The PDK used here is IHP SG13G2 with a modified .lib file: the timing, capacitance and power values were changed, while the .lef, .gds and wire RC files are unchanged. All results below are for the modified .lib, and differ from what the original PDK gives.

$ cat config.mk
export PLATFORM = ihp-sg13g2
export DESIGN_NAME = noc_output_arbiter_flat
export DESIGN_NICKNAME = d
export VERILOG_FILES = /design/src/rtl/noc_output_arbiter_if.sv /design/src/rtl/noc_output_arbiter.sv /design/src/flat_wrapper.sv
export SDC_FILE = /design/constraint.sdc
export NUM_CORES = 1
export LEC_CHECK = 0
export ABC_AREA = 1
export BUFFER_PORTS_ARGS = -buffer_cell sg13g2_buf_4
export CAP_MARGIN = 20
export CORE_MARGIN = 22
export CORE_UTILIZATION = 32
export DETAILED_ROUTE_END_ITERATION = 10
export GPL_ROUTABILITY_DRIVEN = 0
export LIB_FILES = /design/modified/sg13g2_stdcell_typ_1p20V_25C.lib
export PLACE_DENSITY = 0.56
export SYNTH_ARGS = -nofsm -noshare
export SYNTH_HDL_FRONTEND = slang
export SYNTH_SLANG_ARGS = --single-unit
$ cat constraint.sdc
create_clock -name clk -period 1.8 [get_ports clk]
set_input_delay 0.09 -clock clk [delete_from_list [all_inputs] [get_ports clk]]
set_output_delay 0.09 -clock clk [all_outputs]
set_load 0.01 [all_outputs]
$ cat src/rtl/noc_output_arbiter_if.sv
// Handshake/bus bundle between an output-port arbiter, its input FIFO read
// side and the downstream hop.
interface noc_output_arbiter_if #(
  parameter int unsigned NUM_REQ = 4,
  parameter int unsigned WIDTH   = 64
);
  logic [NUM_REQ-1:0]       req;
  logic [NUM_REQ*WIDTH-1:0] fifo_data;
  logic                     ro;
  logic [NUM_REQ-1:0]       rd_en;
  logic                     so;
  logic [WIDTH-1:0]         out_packet;
  logic [NUM_REQ-1:0]       grant;
  logic                     busy;
  logic [15:0]              sent_count;

  // Arbiter side
  modport master (
    input  req, fifo_data, ro,
    output rd_en, so, out_packet, grant, busy, sent_count
  );

  // FIFO / downstream side
  modport slave (
    output req, fifo_data, ro,
    input  rd_en, so, out_packet, grant, busy, sent_count
  );
endinterface

$ cat src/rtl/noc_output_arbiter.sv
// Round-robin arbiter for one router output port: pops one packet from the
// winning input FIFO, registers it and holds it on so/ro until accepted.
module noc_output_arbiter #(
  parameter int unsigned NUM_REQ = 4,
  parameter int unsigned WIDTH   = 64
) (
  input  logic                 clk,
  input  logic                 reset,
  noc_output_arbiter_if.master bus
);
  localparam int unsigned IDX_W = $clog2(NUM_REQ);
  localparam int unsigned CNT_W = 16;

  typedef enum logic [1:0] {IDLE, READ, LOAD, SEND} state_e;

  state_e               state_q, state_d;
  logic [NUM_REQ-1:0]   grant_q, grant_d;
  logic [NUM_REQ-1:0]   rd_en_q, rd_en_d;
  logic [IDX_W-1:0]     rr_ptr_q, rr_ptr_d;
  logic                 so_q, so_d;
  logic                 busy_q, busy_d;
  logic [WIDTH-1:0]     pkt_q, pkt_d;
  logic [CNT_W-1:0]     sent_count_q, sent_count_d;

  logic                 winner_vld_c;
  logic [IDX_W-1:0]     winner_idx_c;
  logic [IDX_W-1:0]     grant_idx_c;

  // First set req bit at or above rr_ptr, wrapping; lowest offset wins.
  always_comb begin
    winner_vld_c = 1'b0;
    winner_idx_c = '0;
    for (int k = NUM_REQ - 1; k >= 0; k--) begin
      if (bus.req[rr_ptr_q + IDX_W'(k)]) begin
        winner_vld_c = 1'b1;
        winner_idx_c = rr_ptr_q + IDX_W'(k);
      end
    end
  end

  always_comb begin
    grant_idx_c = '0;
    for (int unsigned i = 0; i < NUM_REQ; i++) begin
      if (grant_q[i]) grant_idx_c = IDX_W'(i);
    end
  end

  always_comb begin
    state_d      = state_q;
    grant_d      = grant_q;
    rd_en_d      = '0;
    rr_ptr_d     = rr_ptr_q;
    pkt_d        = pkt_q;
    sent_count_d = sent_count_q;
    so_d         = 1'b0;
    busy_d       = 1'b0;

    unique case (state_q)
      IDLE: begin
        if (winner_vld_c) begin
          state_d = READ;
          grant_d = NUM_REQ'(1) << winner_idx_c;
          rd_en_d = NUM_REQ'(1) << winner_idx_c;
        end
      end
      READ: state_d = LOAD;
      LOAD: begin
        pkt_d   = bus.fifo_data[grant_idx_c*WIDTH +: WIDTH];
        state_d = SEND;
      end
      SEND: begin
        if (bus.ro) begin
          state_d      = IDLE;
          grant_d      = '0;
          rr_ptr_d     = grant_idx_c + IDX_W'(1);
          sent_count_d = sent_count_q + CNT_W'(1);
        end
      end
      default: state_d = IDLE;
    endcase

    // so/busy registered from the next state so they track the FSM exactly
    so_d   = (state_d == SEND);
    busy_d = (state_d != IDLE);
  end

  always_ff @(posedge clk or negedge reset) begin
    if (!reset) begin
      state_q      <= IDLE;
      grant_q      <= '0;
      rd_en_q      <= '0;
      rr_ptr_q     <= '0;
      pkt_q        <= '0;
      sent_count_q <= '0;
      so_q         <= 1'b0;
      busy_q       <= 1'b0;
    end else begin
      state_q      <= state_d;
      grant_q      <= grant_d;
      rd_en_q      <= rd_en_d;
      rr_ptr_q     <= rr_ptr_d;
      pkt_q        <= pkt_d;
      sent_count_q <= sent_count_d;
      so_q         <= so_d;
      busy_q       <= busy_d;
    end
  end

  assign bus.rd_en      = rd_en_q;
  assign bus.so         = so_q;
  assign bus.out_packet = pkt_q;
  assign bus.grant      = grant_q;
  assign bus.busy       = busy_q;
  assign bus.sent_count = sent_count_q;

endmodule

$ cat src/flat_wrapper.sv
// flat-port wrapper written by rule: the top's interface ports become plain ports
module noc_output_arbiter_flat 
#(
  parameter int unsigned NUM_REQ = 4,
  parameter int unsigned WIDTH   = 64
)
  (clk, reset, bus_req, bus_fifo_data, bus_ro, bus_rd_en, bus_so, bus_out_packet, bus_grant, bus_busy, bus_sent_count);
  noc_output_arbiter_if #(.NUM_REQ(NUM_REQ), .WIDTH(WIDTH)) bus_i ();
  input  logic clk;
  input  logic reset;
  input wire logic [$bits(bus_i.req)-1:0] bus_req;
  input wire logic [$bits(bus_i.fifo_data)-1:0] bus_fifo_data;
  input wire logic [$bits(bus_i.ro)-1:0] bus_ro;
  output wire logic [$bits(bus_i.rd_en)-1:0] bus_rd_en;
  output wire logic [$bits(bus_i.so)-1:0] bus_so;
  output wire logic [$bits(bus_i.out_packet)-1:0] bus_out_packet;
  output wire logic [$bits(bus_i.grant)-1:0] bus_grant;
  output wire logic [$bits(bus_i.busy)-1:0] bus_busy;
  output wire logic [$bits(bus_i.sent_count)-1:0] bus_sent_count;
  assign bus_i.req = bus_req;
  assign bus_i.fifo_data = bus_fifo_data;
  assign bus_i.ro = bus_ro;
  assign bus_rd_en = bus_i.rd_en;
  assign bus_so = bus_i.so;
  assign bus_out_packet = bus_i.out_packet;
  assign bus_grant = bus_i.grant;
  assign bus_busy = bus_i.busy;
  assign bus_sent_count = bus_i.sent_count;
  noc_output_arbiter #(.NUM_REQ(NUM_REQ), .WIDTH(WIDTH)) u_core (.clk(clk), .reset(reset), .bus(bus_i));
endmodule
$ cat ihp-sg13g2_excerpts/config.mk
# From ihp-sg13g2/config.mk (excerpt)
# A value set with ?= is a default, which the design's own settings replace.
export DONT_USE_CELLS += \
sg13g2_lgcp_1 \
sg13g2_sighold \
sg13g2_slgcp_1 \
sg13g2_dfrbp_2
export IO_PLACER_V ?= Metal2
export IO_PLACER_H ?= Metal3
export MIN_ROUTING_LAYER    ?= Metal2
export MAX_ROUTING_LAYER    ?= Metal5
$ cat ihp-sg13g2_excerpts/tech.lef
# From ihp-sg13g2/lef/sg13g2_tech.lef (excerpt)
LAYER Metal2
  TYPE ROUTING ;
  DIRECTION VERTICAL ;
  PITCH 0.48 ;
  WIDTH 0.20 ;
END Metal2
LAYER Metal3
  TYPE ROUTING ;
  DIRECTION HORIZONTAL ;
  PITCH 0.42 ;
  WIDTH 0.20 ;
END Metal3
LAYER Metal4
  TYPE ROUTING ;
  DIRECTION VERTICAL ;
  PITCH 0.48 ;
  WIDTH 0.20 ;
END Metal4
LAYER Metal5
  TYPE ROUTING ;
  DIRECTION HORIZONTAL ;
  PITCH 0.42 ;
  WIDTH 0.20 ;
END Metal5
# From ihp-sg13g2/lef/sg13g2_stdcell.lef (excerpt)
SITE CoreSite
  CLASS CORE ;
  SIZE 0.48 BY 3.78 ;
END CoreSite
$ cat ihp-sg13g2_excerpts/setRC.tcl
# From ihp-sg13g2/setRC.tcl (excerpt)
# kohm/um and pF/um, for estimates until the routed wires are extracted.
set_layer_rc -layer Metal2 -resistance 2.53519E-03 -capacitance 1.69121E-04
set_layer_rc -layer Metal3 -resistance 1.54329E-03 -capacitance 1.82832E-04
set_layer_rc -layer Metal4 -resistance 6.31424E-04 -capacitance 1.66454E-04
set_layer_rc -layer Metal5 -resistance 6.84051E-04 -capacitance 8.57431E-05
set_wire_rc -signal -resistance 2.07259E-03 -capacitance 1.73072E-04
set_wire_rc -clock -resistance 2.48603E-03 -capacitance 1.44812E-04
$ cat ihp-sg13g2_excerpts/modified/cells.lib
/* Modified .lib (not the original IHP SG13G2 values) */
/* Excerpt of the modified library that the flow read. It holds, for a selection of cell families,
   the type with the most instances after synthesis (run 1). It also covers part of the worst setup
   path after layout (run 1). Delay tables are given for some arcs of that path, cut to the rows and
   columns near its slews and loads. Where several tables fit an arc's edges, the slowest sets its
   delay; tables that set no delay on this path are left out. Further tables are examples, with
   their first few index points only. Everything else is left out. */
/* /design/modified/sg13g2_stdcell_typ_1p20V_25C.lib (modified) */
library (sg13g2_stdcell_typ_1p20V_25C) {
  delay_model : table_lookup;
  capacitive_load_unit (1,pf);
  leakage_power_unit : "1pW";
  time_unit : "1ns";
  voltage_unit : "1V";
  nom_voltage : 1.2;
  power_lut_template (POWER_7x7ds1) {
    variable_1 : input_transition_time;
    variable_2 : total_output_net_capacitance;
  }
  lu_table_template (TIMING_DELAY_7x7ds1) {
    variable_1 : input_net_transition;
    variable_2 : total_output_net_capacitance;
  }
  power_lut_template (passive_POWER_7x1ds1) {
    variable_1 : input_transition_time;
  }
  cell (sg13g2_a21oi_1) {
    area : 9.072;
    cell_leakage_power : 195.756;
    pin (Y) {
      direction : "output";
      function : "!((A1*A2)+B1)";
      timing () {
        related_pin : "A1";
        timing_sense : negative_unate;
        timing_type : combinational;
        cell_rise (TIMING_DELAY_7x7ds1) {
          index_1 ("0.0186, 0.0966, 0.174");
          index_2 ("0.001, 0.0234, 0.039");
          values ( \
            "0.0445647, 0.169768, 0.255299", \
            "0.0690154, 0.200604, 0.286538", \
            "0.0823998, 0.226529, 0.313557" \
          );
        }
      }
    }
    pin (A1) {
      direction : "input";
      capacitance : 0.00328517;
    }
    pin (A2) {
      direction : "input";
      capacitance : 0.00332394;
    }
    pin (B1) {
      direction : "input";
      capacitance : 0.00313734;
    }
  }
  cell (sg13g2_buf_1) {
    area : 7.2576;
    cell_leakage_power : 105.904;
    pin (X) {
      direction : "output";
      function : "A";
    }
    pin (A) {
      direction : "input";
      capacitance : 0.00316875;
    }
  }
  cell (sg13g2_dfrbpq_1) {
    area : 48.9888;
    cell_leakage_power : 862.772;
    pin (Q) {
      direction : "output";
      function : "IQ";
      timing () {
        related_pin : "CLK";
        timing_sense : non_unate;
        timing_type : rising_edge;
        cell_rise (TIMING_DELAY_7x7ds1) {
          index_1 ("0.0186, 0.0966");
          index_2 ("0.001, 0.0234");
          values ( \
            "0.132865, 0.188323", \
            "0.164801, 0.220747" \
          );
        }
      }
    }
    pin (CLK) {
      direction : "input";
      capacitance : 0.0025758;
      internal_power () {
        rise_power (passive_POWER_7x1ds1) {
          index_1 ("0.0186, 0.0966");
          values ( \
            "0.0109363, 0.0105539" \
          );
        }
      }
    }
    pin (D) {
      direction : "input";
      capacitance : 0.00132025;
    }
    pin (RESET_B) {
      direction : "input";
      capacitance : 0.00473059;
    }
    ff (IQ,IQN) {
      clear : "RESET_B'";
      clocked_on : "CLK";
      next_state : "D";
    }
  }
  cell (sg13g2_dlygate4sd3_1) {
    area : 16.3296;
    pin (X) {
      direction : "output";
      function : "A";
      timing () {
        related_pin : "A";
        timing_sense : positive_unate;
        timing_type : combinational;
        cell_rise (TIMING_DELAY_7x7ds1) {
          index_1 ("0.0186, 0.0966");
          index_2 ("0.001, 0.0234");
          values ( \
            "0.448566, 0.549842", \
            "0.50137, 0.602694" \
          );
        }
      }
    }
    pin (A) {
      direction : "input";
      capacitance : 0.00210245;
    }
  }
  cell (sg13g2_inv_1) {
    area : 5.4432;
    cell_leakage_power : 72.4537;
    pin (Y) {
      direction : "output";
      function : "!(A)";
      timing () {
        related_pin : "A";
        timing_sense : negative_unate;
        timing_type : combinational;
        cell_rise (TIMING_DELAY_7x7ds1) {
          index_1 ("0.0186, 0.0966, 0.174");
          index_2 ("0.001, 0.0234");
          values ( \
            "0.0201534, 0.083199", \
            "0.0390367, 0.124831", \
            "0.0484701, 0.157809" \
          );
        }
      }
    }
    pin (A) {
      direction : "input";
      capacitance : 0.0026954;
    }
  }
  cell (sg13g2_nand2_1) {
    area : 7.2576;
    cell_leakage_power : 82.0581;
    pin (Y) {
      direction : "output";
      function : "!(A*B)";
      internal_power () {
        related_pin : "B";
        rise_power (POWER_7x7ds1) {
          index_1 ("0.0186, 0.0966, 0.174");
          index_2 ("0.001, 0.0234, 0.039");
          values ( \
            "0.0022826, 0.00245524, 0.00242636", \
            "0.00210409, 0.00229595, 0.00230203", \
            "0.00224022, 0.00222379, 0.00226721" \
          );
        }
      }
    }
    pin (A) {
      direction : "input";
      capacitance : 0.00294365;
    }
    pin (B) {
      direction : "input";
      capacitance : 0.00303768;
    }
  }
  cell (sg13g2_nand3_1) {
    area : 9.072;
    pin (Y) {
      direction : "output";
      function : "!(A*B*C)";
      timing () {
        related_pin : "B";
        timing_sense : negative_unate;
        timing_type : combinational;
        cell_fall (TIMING_DELAY_7x7ds1) {
          index_1 ("0.0186, 0.0966");
          index_2 ("0.001, 0.0234");
          values ( \
            "0.0549142, 0.194302", \
            "0.0816799, 0.229757" \
          );
        }
      }
    }
    pin (A) {
      direction : "input";
      capacitance : 0.00293737;
    }
    pin (B) {
      direction : "input";
      capacitance : 0.00306968;
    }
    pin (C) {
      direction : "input";
      capacitance : 0.00303875;
    }
  }
  cell (sg13g2_nor2_1) {
    area : 7.2576;
    cell_leakage_power : 97.8497;
    pin (Y) {
      direction : "output";
      function : "!(A+B)";
      timing () {
        related_pin : "A";
        timing_sense : negative_unate;
        timing_type : combinational;
        cell_rise (TIMING_DELAY_7x7ds1) {
          index_1 ("0.0186, 0.0966");
          index_2 ("0.001, 0.0234");
          values ( \
            "0.0511764, 0.210959", \
            "0.0800449, 0.248929" \
          );
        }
      }
    }
    pin (A) {
      direction : "input";
      capacitance : 0.00425695;
    }
    pin (B) {
      direction : "input";
      capacitance : 0.00408668;
    }
  }
  cell (sg13g2_o21ai_1) {
    area : 9.072;
    cell_leakage_power : 141.837;
    pin (Y) {
      direction : "output";
      function : "!((A1+A2)*B1)";
      timing () {
        related_pin : "B1";
        timing_sense : negative_unate;
        timing_type : combinational;
        when : "(!A1 * A2)";
        cell_rise (TIMING_DELAY_7x7ds1) {
          index_1 ("0.0186, 0.0966");
          index_2 ("0.001, 0.0234, 0.039");
          values ( \
            "0.0275219, 0.109056, 0.163959", \
            "0.0524916, 0.154619, 0.210715" \
          );
        }
      }
      internal_power () {
        related_pin : "B1";
        rise_power (POWER_7x7ds1) {
          index_1 ("0.0186, 0.0966, 0.174");
          index_2 ("0.001, 0.0234, 0.039");
          values ( \
            "0.0017434, 0.00227209, 0.00226424", \
            "0.00158552, 0.00202911, 0.00206923", \
            "0.00173816, 0.0018802, 0.00202057" \
          );
        }
      }
    }
    pin (A1) {
      direction : "input";
      capacitance : 0.00357384;
    }
    pin (A2) {
      direction : "input";
      capacitance : 0.00354104;
    }
    pin (B1) {
      direction : "input";
      capacitance : 0.00340221;
    }
  }
  cell (sg13g2_xnor2_1) {
    area : 14.5152;
    cell_leakage_power : 243.459;
    pin (Y) {
      direction : "output";
      function : "!(A^B)";
      timing () {
        related_pin : "A";
        timing_sense : non_unate;
        timing_type : combinational;
        cell_rise (TIMING_DELAY_7x7ds1) {
          index_1 ("0.0186, 0.0966, 0.174");
          index_2 ("0.001, 0.0234, 0.039");
          values ( \
            "0.0489565, 0.167773, 0.248712", \
            "0.073744, 0.196725, 0.277991", \
            "0.0891425, 0.22173, 0.303699" \
          );
        }
      }
    }
    pin (A) {
      direction : "input";
      capacitance : 0.00725211;
    }
    pin (B) {
      direction : "input";
      capacitance : 0.00656392;
    }
  }
}
The following results are with the modified .lib, not the original.
# The excerpt's cells in the synthesized netlist (run 1)
[synth_cells_by_type]
columns = ["cell", "count", "total_area_um2"]
rows = [
  ["nand2_1", 280, 2032.1],
  ["nand3_1", 196, 1778.1],
  ["dfrbpq_1", 94, 4604.9],
  ["inv_1", 93, 506.2],
  ["o21ai_1", 79, 716.7],
  ["buf_1", 56, 406.4],
  ["xnor2_1", 12, 174.2],
  ["nor2_1", 9, 65.3],
  ["a21oi_1", 6, 54.4],
  ["types not in the excerpt (9)", 25, 274.0],
  ["total", 850, 10612.4],
]

# Cell delays on the worst setup path of the routed design (run 1)
# Loads are pin plus wire capacitance. Wire resistance can move a delay away from a plain table lookup.
[layout_path_start]
path_kind = "register -> register"
launch_clk_at_ns = 0.4766
[layout_path_arcs]
columns = ["cell", "pins", "edges", "input_wire_delay_ns", "input_transition_ns", "output_load_pF", "cell_delay_ns", "t_out_ns"]
rows = [
  ["dfrbpq_1", "CLK->Q", "rise->rise", 0.0000, 0.0465, 0.0169, 0.1837, 0.6604],
  ["buf_1", "A->X", "rise->rise", 0.0001, 0.0652, 0.0476, 0.2634, 0.9238],
  ["buf_1", "A->X", "rise->rise", 0.0012, 0.2579, 0.0465, 0.3276, 1.2526],
  ["nand2_1", "A->Y", "rise->fall", 0.0004, 0.2533, 0.0036, 0.0956, 1.3486],
  ["nand3_1", "C->Y", "fall->rise", 0.0000, 0.0718, 0.0036, 0.0626, 1.4111],
  ["dlygate4sd3_1", "A->X", "rise->rise", 0.0000, 0.0635, 0.0050, 0.4970, 1.9082],
  ["nand3_1", "B->Y", "rise->fall", 0.0000, 0.0539, 0.0049, 0.0920, 2.0003],
  ["o21ai_1", "B1->Y", "fall->rise", 0.0000, 0.0830, 0.0020, 0.0525, 2.0528],
]
[layout_capture]
arrival_time_ns = 2.0528
required_ns = 2.1668
setup_slack_ns = 0.1139

The following results are with the modified .lib, not the original.
==> results.py, run 1 <==
metrics = {
    "global_route": {
        "grt_max_degree": 17,
        "gr-total-overflow": 0,
        "antenna_found_initial": 0,
        "grt_pass1_vias": 8549,
        "grt_pass1_wl_mm": 66.79,
        "grt_use_total_pct": 11.88,
    },
    "yosys": {
        "yosysWarningCount": 1,
        "synth_area_mm2": 0.01061,
        "synth_nets": 1113,
        "synth_comb_area_leader": "simple AND/OR/NAND/NOR gates",
        "synth.distinct_cells": 18,
        "syn-instance-count": 850,
        "synth_compound_area_share_pct": 7.266,
        "synthMuxAreaShare_pct": 0,
        "yosys.area_share.simple_pct": 38.37,
        "synth-seq-cells": 94,
        "synthXorXnorAreaFrac_pct": 2.052,
        "ys_seq_area_share_pct": 43.39,
        "syn_area_per_cell_um2": 12.49,
    },
    "placement": {
        "place.detailed.hpwl_mm": 33.59,
        "port_buffers": 352,
        "post-place-ws_ps": 192.4,
    },
    "power_and_ir_drop": {
        "power.density_mw_per_mm2": 675.8,
        "irDropWorstVdd_uv": 14200,
        "leakage_uw": 1.395,
    },
    "sta": {
        "fmax_ghz": 0.5931,
        "worstMarginPinSlew_ps": 308.8,
        "finalCritPeriodShare_pct": 93.67,
        "period_minus_slack_ps": 1686,
        "drv_slew": 0,
        "hold_viol": 0,
        "finClkSkew_ps": 7.052,
        "drv_fanout": 1,
        "setup_viol": 0,
        "setup_slack_ps": 113.9,
        "rsz0062_at_grt": "false",
        "fin_setup_tns_ps": 0,
        "slew_headroom_pct": 87.68,
    },
    "critical_path": {
        "critPathRequiredTime_ps": 2170,
        "worstPathMaxFanout": 8,
        "cp.arrival_ps": 2050,
        "end_kind": "flop",
        "path_class": "flop to flop",
        "start_kind": "flop",
    },
    "clocking": {
        "cts_sinks": 94,
        "cts-buffers-inserted": 17,
        "cts_setup_buffers": 0,
        "cts_max_level": 4,
        "cts_root_buffer": "buf_8",
        "cts_tree": "built",
        "clk_pin_slew_ps": 50,
        "clock_path_buffers": 2,
        "clk_latency_ps": 480,
    },
    "hold_path": {
        "hp-class": "primary input to asynchronous set/reset pin",
    },
    "cells_and_area": {
        "fillers": 1580,
        "nNetsFinal": 1807,
        "drive_above_1_share_pct": 25.65,
        "layout_commonest_cell": "buf_4",
        "most-common-layout-cells": "buf_4, nand2_1, dlygate4sd3_1, nand3_1, buf_1",
        "syn_to_final_growth_pct": 100.1,
        "antennaDiodeCount": 0,
    },
    "route": {
        "wl_per_cell_um": 29.81,
        "route.vias.total": 8393,
        "drtAntennaViolNets": 0,
        "dr.pass1.iters": 4,
        "vias_per_cell": 5.436,
        "drc": 0,
        "routed_wl_mm": 46.03,
        "initialDrtViolationCount": 593,
    },
    "floorplanning": {
        "ios": 353,
        "die_w_um": 226.1,
        "tapCellCount": 0,
        "initial_core_util_pct": 32.84,
        "row_count": 47,
        "fp.dieArea_mm2": 0.05113,
        "die_h_um": 226.1,
        "core_mm2": 0.03232,
    },
    "run_status": {
        "failed_checks": "fanout limit",
        "status": "finished with violations",
    },
    "flow_run": {
        "max_cap_viol_count": 0,
    },
}
[kinds of logic after synthesis]
group	count (synthesis)
flip-flops	94
AO/OA/AOI/OAI	85
AND/OR/NAND/NOR	504
buffers and inverters	152
XOR/XNOR	15
[area by class of cell]
cell class	count	area, µm²	area share (%)
sequential	94	4605	21.68
inverter	95	533.4	2.512
clock buffer	17	749.3	3.528
timing repair buffer	732	10280	48.40
multi-input combinational	604	5060	23.83
clock inverter	2	10.89	0.05126
[synthesized netlist by cell type (all sizes together)]
master / instances / share of area, %
xor2: 3 / 0.41
nand3: 196 / 17
dfrbpq: 94 / 43
nand2b: 6 / 0.51
buf: 57 / 3.9
o21ai: 79 / 6.8
xnor2: 12 / 1.6
inv: 95 / 5.0
nand4: 7 / 0.72
a21oi: 6 / 0.51
nand2: 282 / 19
nor2b: 4 / 0.41
nor2: 9 / 0.62
[worst paths after layout]
path	start	to	slack, ps	cells after the start
setup / recovery	u_core.bus.grant[3]	u_core.bus.out_packet[13]	110	7
hold / removal	reset	u_core.bus.out_packet[58]	30	2
setup reg to reg	u_core.bus.grant[3]	u_core.bus.out_packet[13]	110	7
hold reg to reg	u_core.bus.sent_count[15]	u_core.bus.sent_count[15]	250	1
max in group asynchronous	reset	u_core.bus.out_packet[13]	1310	3
min in group clk	bus_req[0]	u_core.state_q[0]	100	7
[sequential cells by signal, summed over array words and instances, names as in the netlist]
name                   cells
u_core.bus.busy            1
u_core.bus.grant           4
u_core.bus.so              1
u_core.bus.rd_en           4
u_core.state_q             2
u_core.bus.sent_count     16
u_core.rr_ptr_q            2
u_core.bus.out_packet     64
[per-layer routing]
layer	GRT usage [%]	up-vias	wire length (µm)
Metal5	0	-	0
Metal4	1.727	0	3215
Metal3	16.34	330	18040
Metal2	31.38	3863	24770
Metal1	-	4200	-
[where the power goes]
part | switching [µW] | internal (µW)
sequential | 385 | 4030
clock | 740 | 1910
combinational | 3450 | 3840
total | 4580 | 9780
[metrics by stage]
stage               std cells  utilization (%)  total power, µW  hold slack [ps]  cell area, µm²
floorplan                 850                -             7504            167.8           10610
global placement         1266            50.29            10860            242.7           16260
detailed placement       1268            50.34            10900            244.5           16270
CTS                      1544            65.68            14320            34.28           21230
global route             1544            65.72            15180            27.40           21240
finish                   1544            65.72            14350            30.35           21240
[worst max-delay path, cell delays in order, from the launching register on]
cell,delay [ps]
dfrbpq_1,180
buf_1,260
buf_1,330
nand2_1,100
nand3_1,60
dlygate4sd3_1,500
nand3_1,90
o21ai_1,50
[timing repair]
item | 4_1_cts | 5_1_grt
endpoints found under the setup margin | 0 | 11
gates resized for setup | 0 | 7
hold buffers | 257 | 0
endpoints found under the hold margin | 67 | 0
Note: power is estimated with default switching activity, not from simulation.
==> run 2: changes to the inputs <==
--- a/config.mk
+++ b/config.mk
@@ -8,12 +8,16 @@
 export ABC_AREA = 1
 export BUFFER_PORTS_ARGS = -buffer_cell sg13g2_buf_4
 export CAP_MARGIN = 20
+export CELL_PAD_IN_SITES_DETAIL_PLACEMENT = 0
+export CELL_PAD_IN_SITES_GLOBAL_PLACEMENT = 1
 export CORE_MARGIN = 22
 export CORE_UTILIZATION = 32
+export CTS_CLUSTER_DIAMETER = 40
 export DETAILED_ROUTE_END_ITERATION = 10
 export GPL_ROUTABILITY_DRIVEN = 0
+export HOLD_SLACK_MARGIN = 0.05
 export LIB_FILES = /design/modified/sg13g2_stdcell_typ_1p20V_25C.lib
-export PLACE_DENSITY = 0.56
+export PLACE_DENSITY = 0.76
 export SYNTH_ARGS = -nofsm -noshare
 export SYNTH_HDL_FRONTEND = slang
 export SYNTH_SLANG_ARGS = --single-unit
The following results are with the modified .lib, not the original.
==> results.py, run 2 (synthesized netlist as in run 1, its figures left out) <==
metrics = {
    "run_status": {
        "status": "finished with violations",
        "failed_checks": "fanout limit",
    },
    "route": {
        "dr.pass1.iters": 4,
        "initialDrtViolationCount": 509,
        "route.vias.total": 8443,
        "vias_per_cell": 5.500,
        "drc": 0,
        "drtAntennaViolNets": 0,
        "routed_wl_mm": 45.65,
        "wl_per_cell_um": 29.74,
    },
    "clocking": {
        "clk_pin_slew_ps": 50,
        "clock_path_buffers": 2,
        "clk_latency_ps": 470,
        "cts-buffers-inserted": 17,
        "cts_sinks": 94,
        "cts_max_level": 4,
        "cts_tree": "built",
        "cts_root_buffer": "buf_8",
    },
    "sta": {
        "finClkSkew_ps": 6.030,
        "hold_viol": 0,
        "fin_setup_tns_ps": 0,
        "drv_slew": 0,
        "drv_fanout": 1,
        "setup_viol": 0,
        "finalCritPeriodShare_pct": 89.65,
        "worstMarginPinSlew_ps": 301.4,
        "rsz0062_at_grt": "false",
        "slew_headroom_pct": 87.98,
        "period_minus_slack_ps": 1614,
        "fmax_ghz": 0.6197,
        "whs_ps": 109.5,
    },
    "critical_path": {
        "start_kind": "flop",
        "r2r_cells": 7,
        "cp.arrival_ps": 1970,
        "cpPeakStageDelay_ps": 490,
        "reg2reg_to": "u_core.bus.out_packet[21]",
        "critPathRequiredTime_ps": 2160,
        "path_buf_inv": 3,
        "rrSetupSlack_ps": 190,
        "critPathMostFrequentCell": "nand3_1",
        "r2r_start": "u_core.bus.grant[3]",
        "path_class": "flop to flop",
        "worstPathMaxFanout": 8,
        "crit_path_top_delay_cell": "dlygate4sd3_1",
        "end_kind": "flop",
        "cp_cell_sequence": "buf_1, buf_2, nand2_1, nand3_1, dlygate4sd3_1, nand3_1, o21ai_1",
        "crit_family": "buffers and inverters",
    },
    "cells_and_area": {
        "antennaDiodeCount": 0,
        "syn_to_final_growth_pct": 100.2,
        "nNetsFinal": 1798,
        "largest_reg_flops": 64,
        "fillers": 1567,
        "most-common-layout-cells": "buf_4, nand2_1, dlygate4sd3_1, nand3_1",
        "layout_commonest_cell": "buf_4",
        "drive_above_1_share_pct": 25.86,
    },
    "hold_path": {
        "hp-class": "primary input to flop",
        "worst_hold_path.num_cells": 7,
        "min_to": "u_core.state_q[0]",
        "hp-start": "bus_req[0]",
    },
    "power_and_ir_drop": {
        "leakage_uw": 1.406,
        "power.density_mw_per_mm2": 668.9,
        "irDropWorstVdd_uv": 19400,
        "finalPower_uw": 14210,
    },
    "global_route": {
        "grt_use_total_pct": 11.89,
        "grt_max_degree": 17,
        "gr-total-overflow": 0,
        "grt_pass1_vias": 8680,
        "grt_pass1_wl_mm": 67.02,
        "antenna_found_initial": 0,
    },
    "floorplanning": {
        "die_w_um": 226.1,
        "row_count": 47,
        "ios": 353,
        "die_h_um": 226.1,
        "core_mm2": 0.03232,
        "tapCellCount": 0,
        "fp.dieArea_mm2": 0.05113,
        "initial_core_util_pct": 32.84,
    },
    "placement": {
        "port_buffers": 352,
        "place.detailed.hpwl_mm": 32.76,
    },
    "flow_run": {
        "max_cap_viol_count": 0,
    },
}
## run 2: layout make-up
| class | instances | area [µm²] | area share [%] |
|---|---|---|---|
| flip-flops and latches | 94 | 4605 | 21.68 |
| repair buffers | 723 | 10280 | 48.41 |
| clock inverters | 2 | 10.89 | 0.05125 |
| inverters | 95 | 533.4 | 2.511 |
| multi-input cells | 604 | 5060 | 23.82 |
| clock buffers | 17 | 749.3 | 3.528 |
## run 2: metrics by stage
stage | area, µm² | std cells | utilization [%] | setup slack, ps
2_1_floorplan | 10610 | 850 | - | 396.6
3_3_place_gp | 16250 | 1256 | 50.28 | 237.6
3_5_place_dp | 16260 | 1258 | 50.32 | 234.1
4_1_cts | 21200 | 1533 | 65.61 | 101.9
5_1_grt | 21240 | 1535 | 65.73 | 17.56
6_report | 21240 | 1535 | 65.73 | 186.3
## run 2: where the power goes
group,total [µW],switching [µW],internal [µW]
Clock,2630,724,1910
Combinational,7160,3430,3730
Sequential,4410,388,4030
Total,14200,4540,9660
## run 2: worst max path at each step
stage	cells past startpoint	endpoint	from	slack, ps
2_1_floorplan	10	u_core.bus.sent_count[14]	u_core.state_q[1]	400
3_3_place_gp	10	u_core.bus.sent_count[14]	u_core.state_q[1]	240
3_5_place_dp	10	u_core.bus.sent_count[14]	u_core.state_q[1]	230
4_1_cts	7	u_core.bus.out_packet[21]	u_core.bus.grant[3]	100
5_1_grt	8	u_core.bus.sent_count[14]	u_core.bus.sent_count[0]	20
6_report	7	u_core.bus.out_packet[21]	u_core.bus.grant[3]	190
## run 2: worst register-to-register path, delay by kind of cell, from the launching register on
| kind | cells | stage delay (ps) |
|---|---|---|
| buffers and inverters | 3 | 1010 |
| AND/OR/NAND/NOR | 3 | 240 |
| flip-flops | 1 | 190 |
| AO/OA/AOI/OAI | 1 | 60 |
## run 2: routing by layer
metal	track usage (%)	wire [µm]	part of all wire, %	vias up
Metal1	-	-	-	4182
Metal2	31.00	24130	53	3899
Metal3	16.52	18020	39	360
Metal4	1.891	3498	7.7	2
Metal5	0	5	0.011	-
## run 2: repair_timing
action	CTS	global route
setup endpoints to repair	0	2
hold buffers	256	2
resized for setup	0	3
endpoints found under the hold margin	73	2
setup buffers	0	0
==> run 3: changes to the inputs <==
==> constraint.sdc (replaced) <==
create_clock -name clk -period 1.8 [get_ports clk]
set_input_delay 0.36 -clock clk [delete_from_list [all_inputs] [get_ports clk]]
set_output_delay 0.36 -clock clk [all_outputs]
set_load 0.01 [all_outputs]
The following results are with the modified .lib, not the original.
==> results.py, run 3 (synthesized netlist as in run 1, its figures left out) <==
metrics = {
    "route": {
        "wl_per_cell_um": 29.83,
        "drc": 0,
        "drtAntennaViolNets": 0,
        "routed_wl_mm": 38.03,
        "wl_metal2_mm": 20.61,
        "route.vias.total": 6797,
        "vias_per_cell": 5.331,
        "routed-wl-metal3_mm": 16.68,
        "dr.pass1.iters": 6,
        "initialDrtViolationCount": 320,
        "top_layer": "Metal4",
        "metal4WireLength_um": 737,
    },
    "cells_and_area": {
        "largest_reg_flops": 64,
        "design_area_mm2": 0.01709,
        "ff_latch_area_mm2": 0.004605,
        "antennaDiodeCount": 0,
        "layout_commonest_cell": "buf_4",
        "fillers": 1919,
        "nNetsFinal": 1538,
        "finalNonFillerCells": 1275,
        "most-common-layout-cells": "buf_4, nand2_1, nand3_1, inv_1, dfrbpq_1",
        "multi_input_area_mm2": 0.005060,
        "syn_to_final_growth_pct": 61.00,
        "fin_util_pct": 52.87,
        "drive_above_1_share_pct": 31.53,
    },
    "power_and_ir_drop": {
        "power.density_mw_per_mm2": 798.7,
        "irDropWorstVdd_uv": 15060,
        "leakage_uw": 1.767,
    },
    "run_status": {
        "status": "finished with violations",
        "failed_checks": "fanout limit",
    },
    "floorplanning": {
        "ios": 353,
        "die_w_um": 226.1,
        "core_mm2": 0.03232,
        "tapCellCount": 0,
        "row_count": 47,
        "fp.dieArea_mm2": 0.05113,
        "initial_core_util_pct": 32.84,
        "die_h_um": 226.1,
    },
    "sta": {
        "period_minus_slack_ps": 1622,
        "setup_viol": 0,
        "slew_headroom_pct": 86.70,
        "finClkSkew_ps": 16.43,
        "worstMarginPinSlew_ps": 333.4,
        "fin_setup_tns_ps": 0,
        "rsz0062_at_grt": "false",
        "drv_fanout": 1,
        "hold_viol": 0,
        "finalCritPeriodShare_pct": 90.12,
        "setup_slack_ps": 177.9,
        "fmax_ghz": 0.6165,
        "drv_slew": 0,
    },
    "global_route": {
        "gr-total-overflow": 0,
        "grt_pass1_wl_mm": 55.27,
        "grt_max_degree": 17,
        "antenna_found_initial": 0,
        "grt_use_total_pct": 9.796,
        "grt_pass1_vias": 7342,
    },
    "clocking": {
        "cts_sinks": 94,
        "clock_path_buffers": 2,
        "cts_setup_buffers": 0,
        "cts-buffers-inserted": 17,
        "cts_max_level": 4,
        "clk_latency_ps": 480,
        "cts_tree": "built",
        "clk_pin_slew_ps": 50,
        "cts_root_buffer": "buf_8",
    },
    "critical_path": {
        "cp.arrival_ps": 1260,
        "path_class": "flop to output pin",
        "r2r_start": "u_core.bus.grant[3]",
        "start_kind": "flop",
        "reg2reg_to": "u_core.bus.out_packet[63]",
        "critPathRequiredTime_ps": 1440,
        "rrSetupSlack_ps": 260,
        "crit_family": "buffers and inverters",
        "crit_path_top_delay_cell": "buf_1",
        "end_kind": "output pin",
        "cpPeakStageDelay_ps": 330,
        "path_buf_inv": 2,
        "cp.depth": 2,
        "cp_cell_sequence": "buf_1, buf_4",
        "worstPathMaxFanout": 8,
        "r2r_cells": 10,
    },
    "hold_path": {
        "worst_hold_path.num_cells": 5,
        "min_to": "u_core.bus.out_packet[14]",
        "hp-start": "bus_fifo_data[14]",
        "hp-class": "primary input to flop",
    },
    "placement": {
        "post-place-ws_ps": 101.2,
        "port_buffers": 352,
        "place_area_mm2": 0.01630,
        "dp_cells": 1255,
        "place.detailed.hpwl_mm": 32.53,
    },
    "flow_run": {
        "max_cap_viol_count": 0,
    },
}
[run 3: cell types whose count changed in the layout (fill, tap and decap cells not counted)]
cell / before / now
buf_1: 92 / 84
buf_4: 355 / 354
buf_2: 12 / 14
dlygate4sd3_1: 258 / 1
buf_8: 7 / 11
[run 3: metrics by stage]
step,hold slack (ps),power [µW]
3_5_place_dp,245.3,11060
3_3_place_gp,241.1,11040
2_1_floorplan,246.7,7504
4_1_cts,134.6,13760
5_1_grt,116.1,14520
6_report,162.8,13650
[run 3: worst max-delay path by stage]
| stage | end | startpoint | slack (ps) |
|---|---|---|---|
| 2_1_floorplan | u_core.bus.sent_count[14] | bus_ro | 290 |
| 3_3_place_gp | u_core.bus.sent_count[14] | bus_ro | 240 |
| 3_5_place_dp | u_core.bus.out_packet[63] | u_core.bus.grant[3] | 100 |
| 4_1_cts | u_core.bus.out_packet[63] | u_core.bus.grant[3] | 70 |
| 5_1_grt | u_core.bus.out_packet[63] | u_core.bus.grant[3] | 50 |
| 6_report | bus_grant[1] | u_core.bus.grant[1] | 180 |
[run 3: final cells by class]
type                    count  area share, %
flip-flops and latches     94          26.95
multi-input cells         604          29.62
repair buffers            463          35.86
clock inverters             2        0.06371
inverters                  95          3.122
clock buffers              17          4.386
[run 3: routing by layer]
metal,GRT usage (%),up-vias
Metal3,15.40,69
Metal4,0.1382,0
Metal2,24.67,3075
Metal1,-,3653
Metal5,0,-
[run 3: worst register-to-register path: stages (launching register included)]
cell	delay (ps)
dfrbpq_1	210
inv_1	90
nand2_1	100
inv_2	140
buf_2	190
buf_2	140
buf_1	220
nand2_1	90
nand3_1	50
nand3_1	130
o21ai_1	60
[run 3: repair_timing]
item                                   CTS  global route
hold buffers                             1             0
endpoints found under the hold margin    1             0
resized for setup                        0             3
setup endpoints to repair                0             8
[run 3: power by group]
group | switching [µW] | internal, µW
registers | 391 | 4030
logic | 3200 | 3380
clock network | 744 | 1910
total | 4330 | 9310
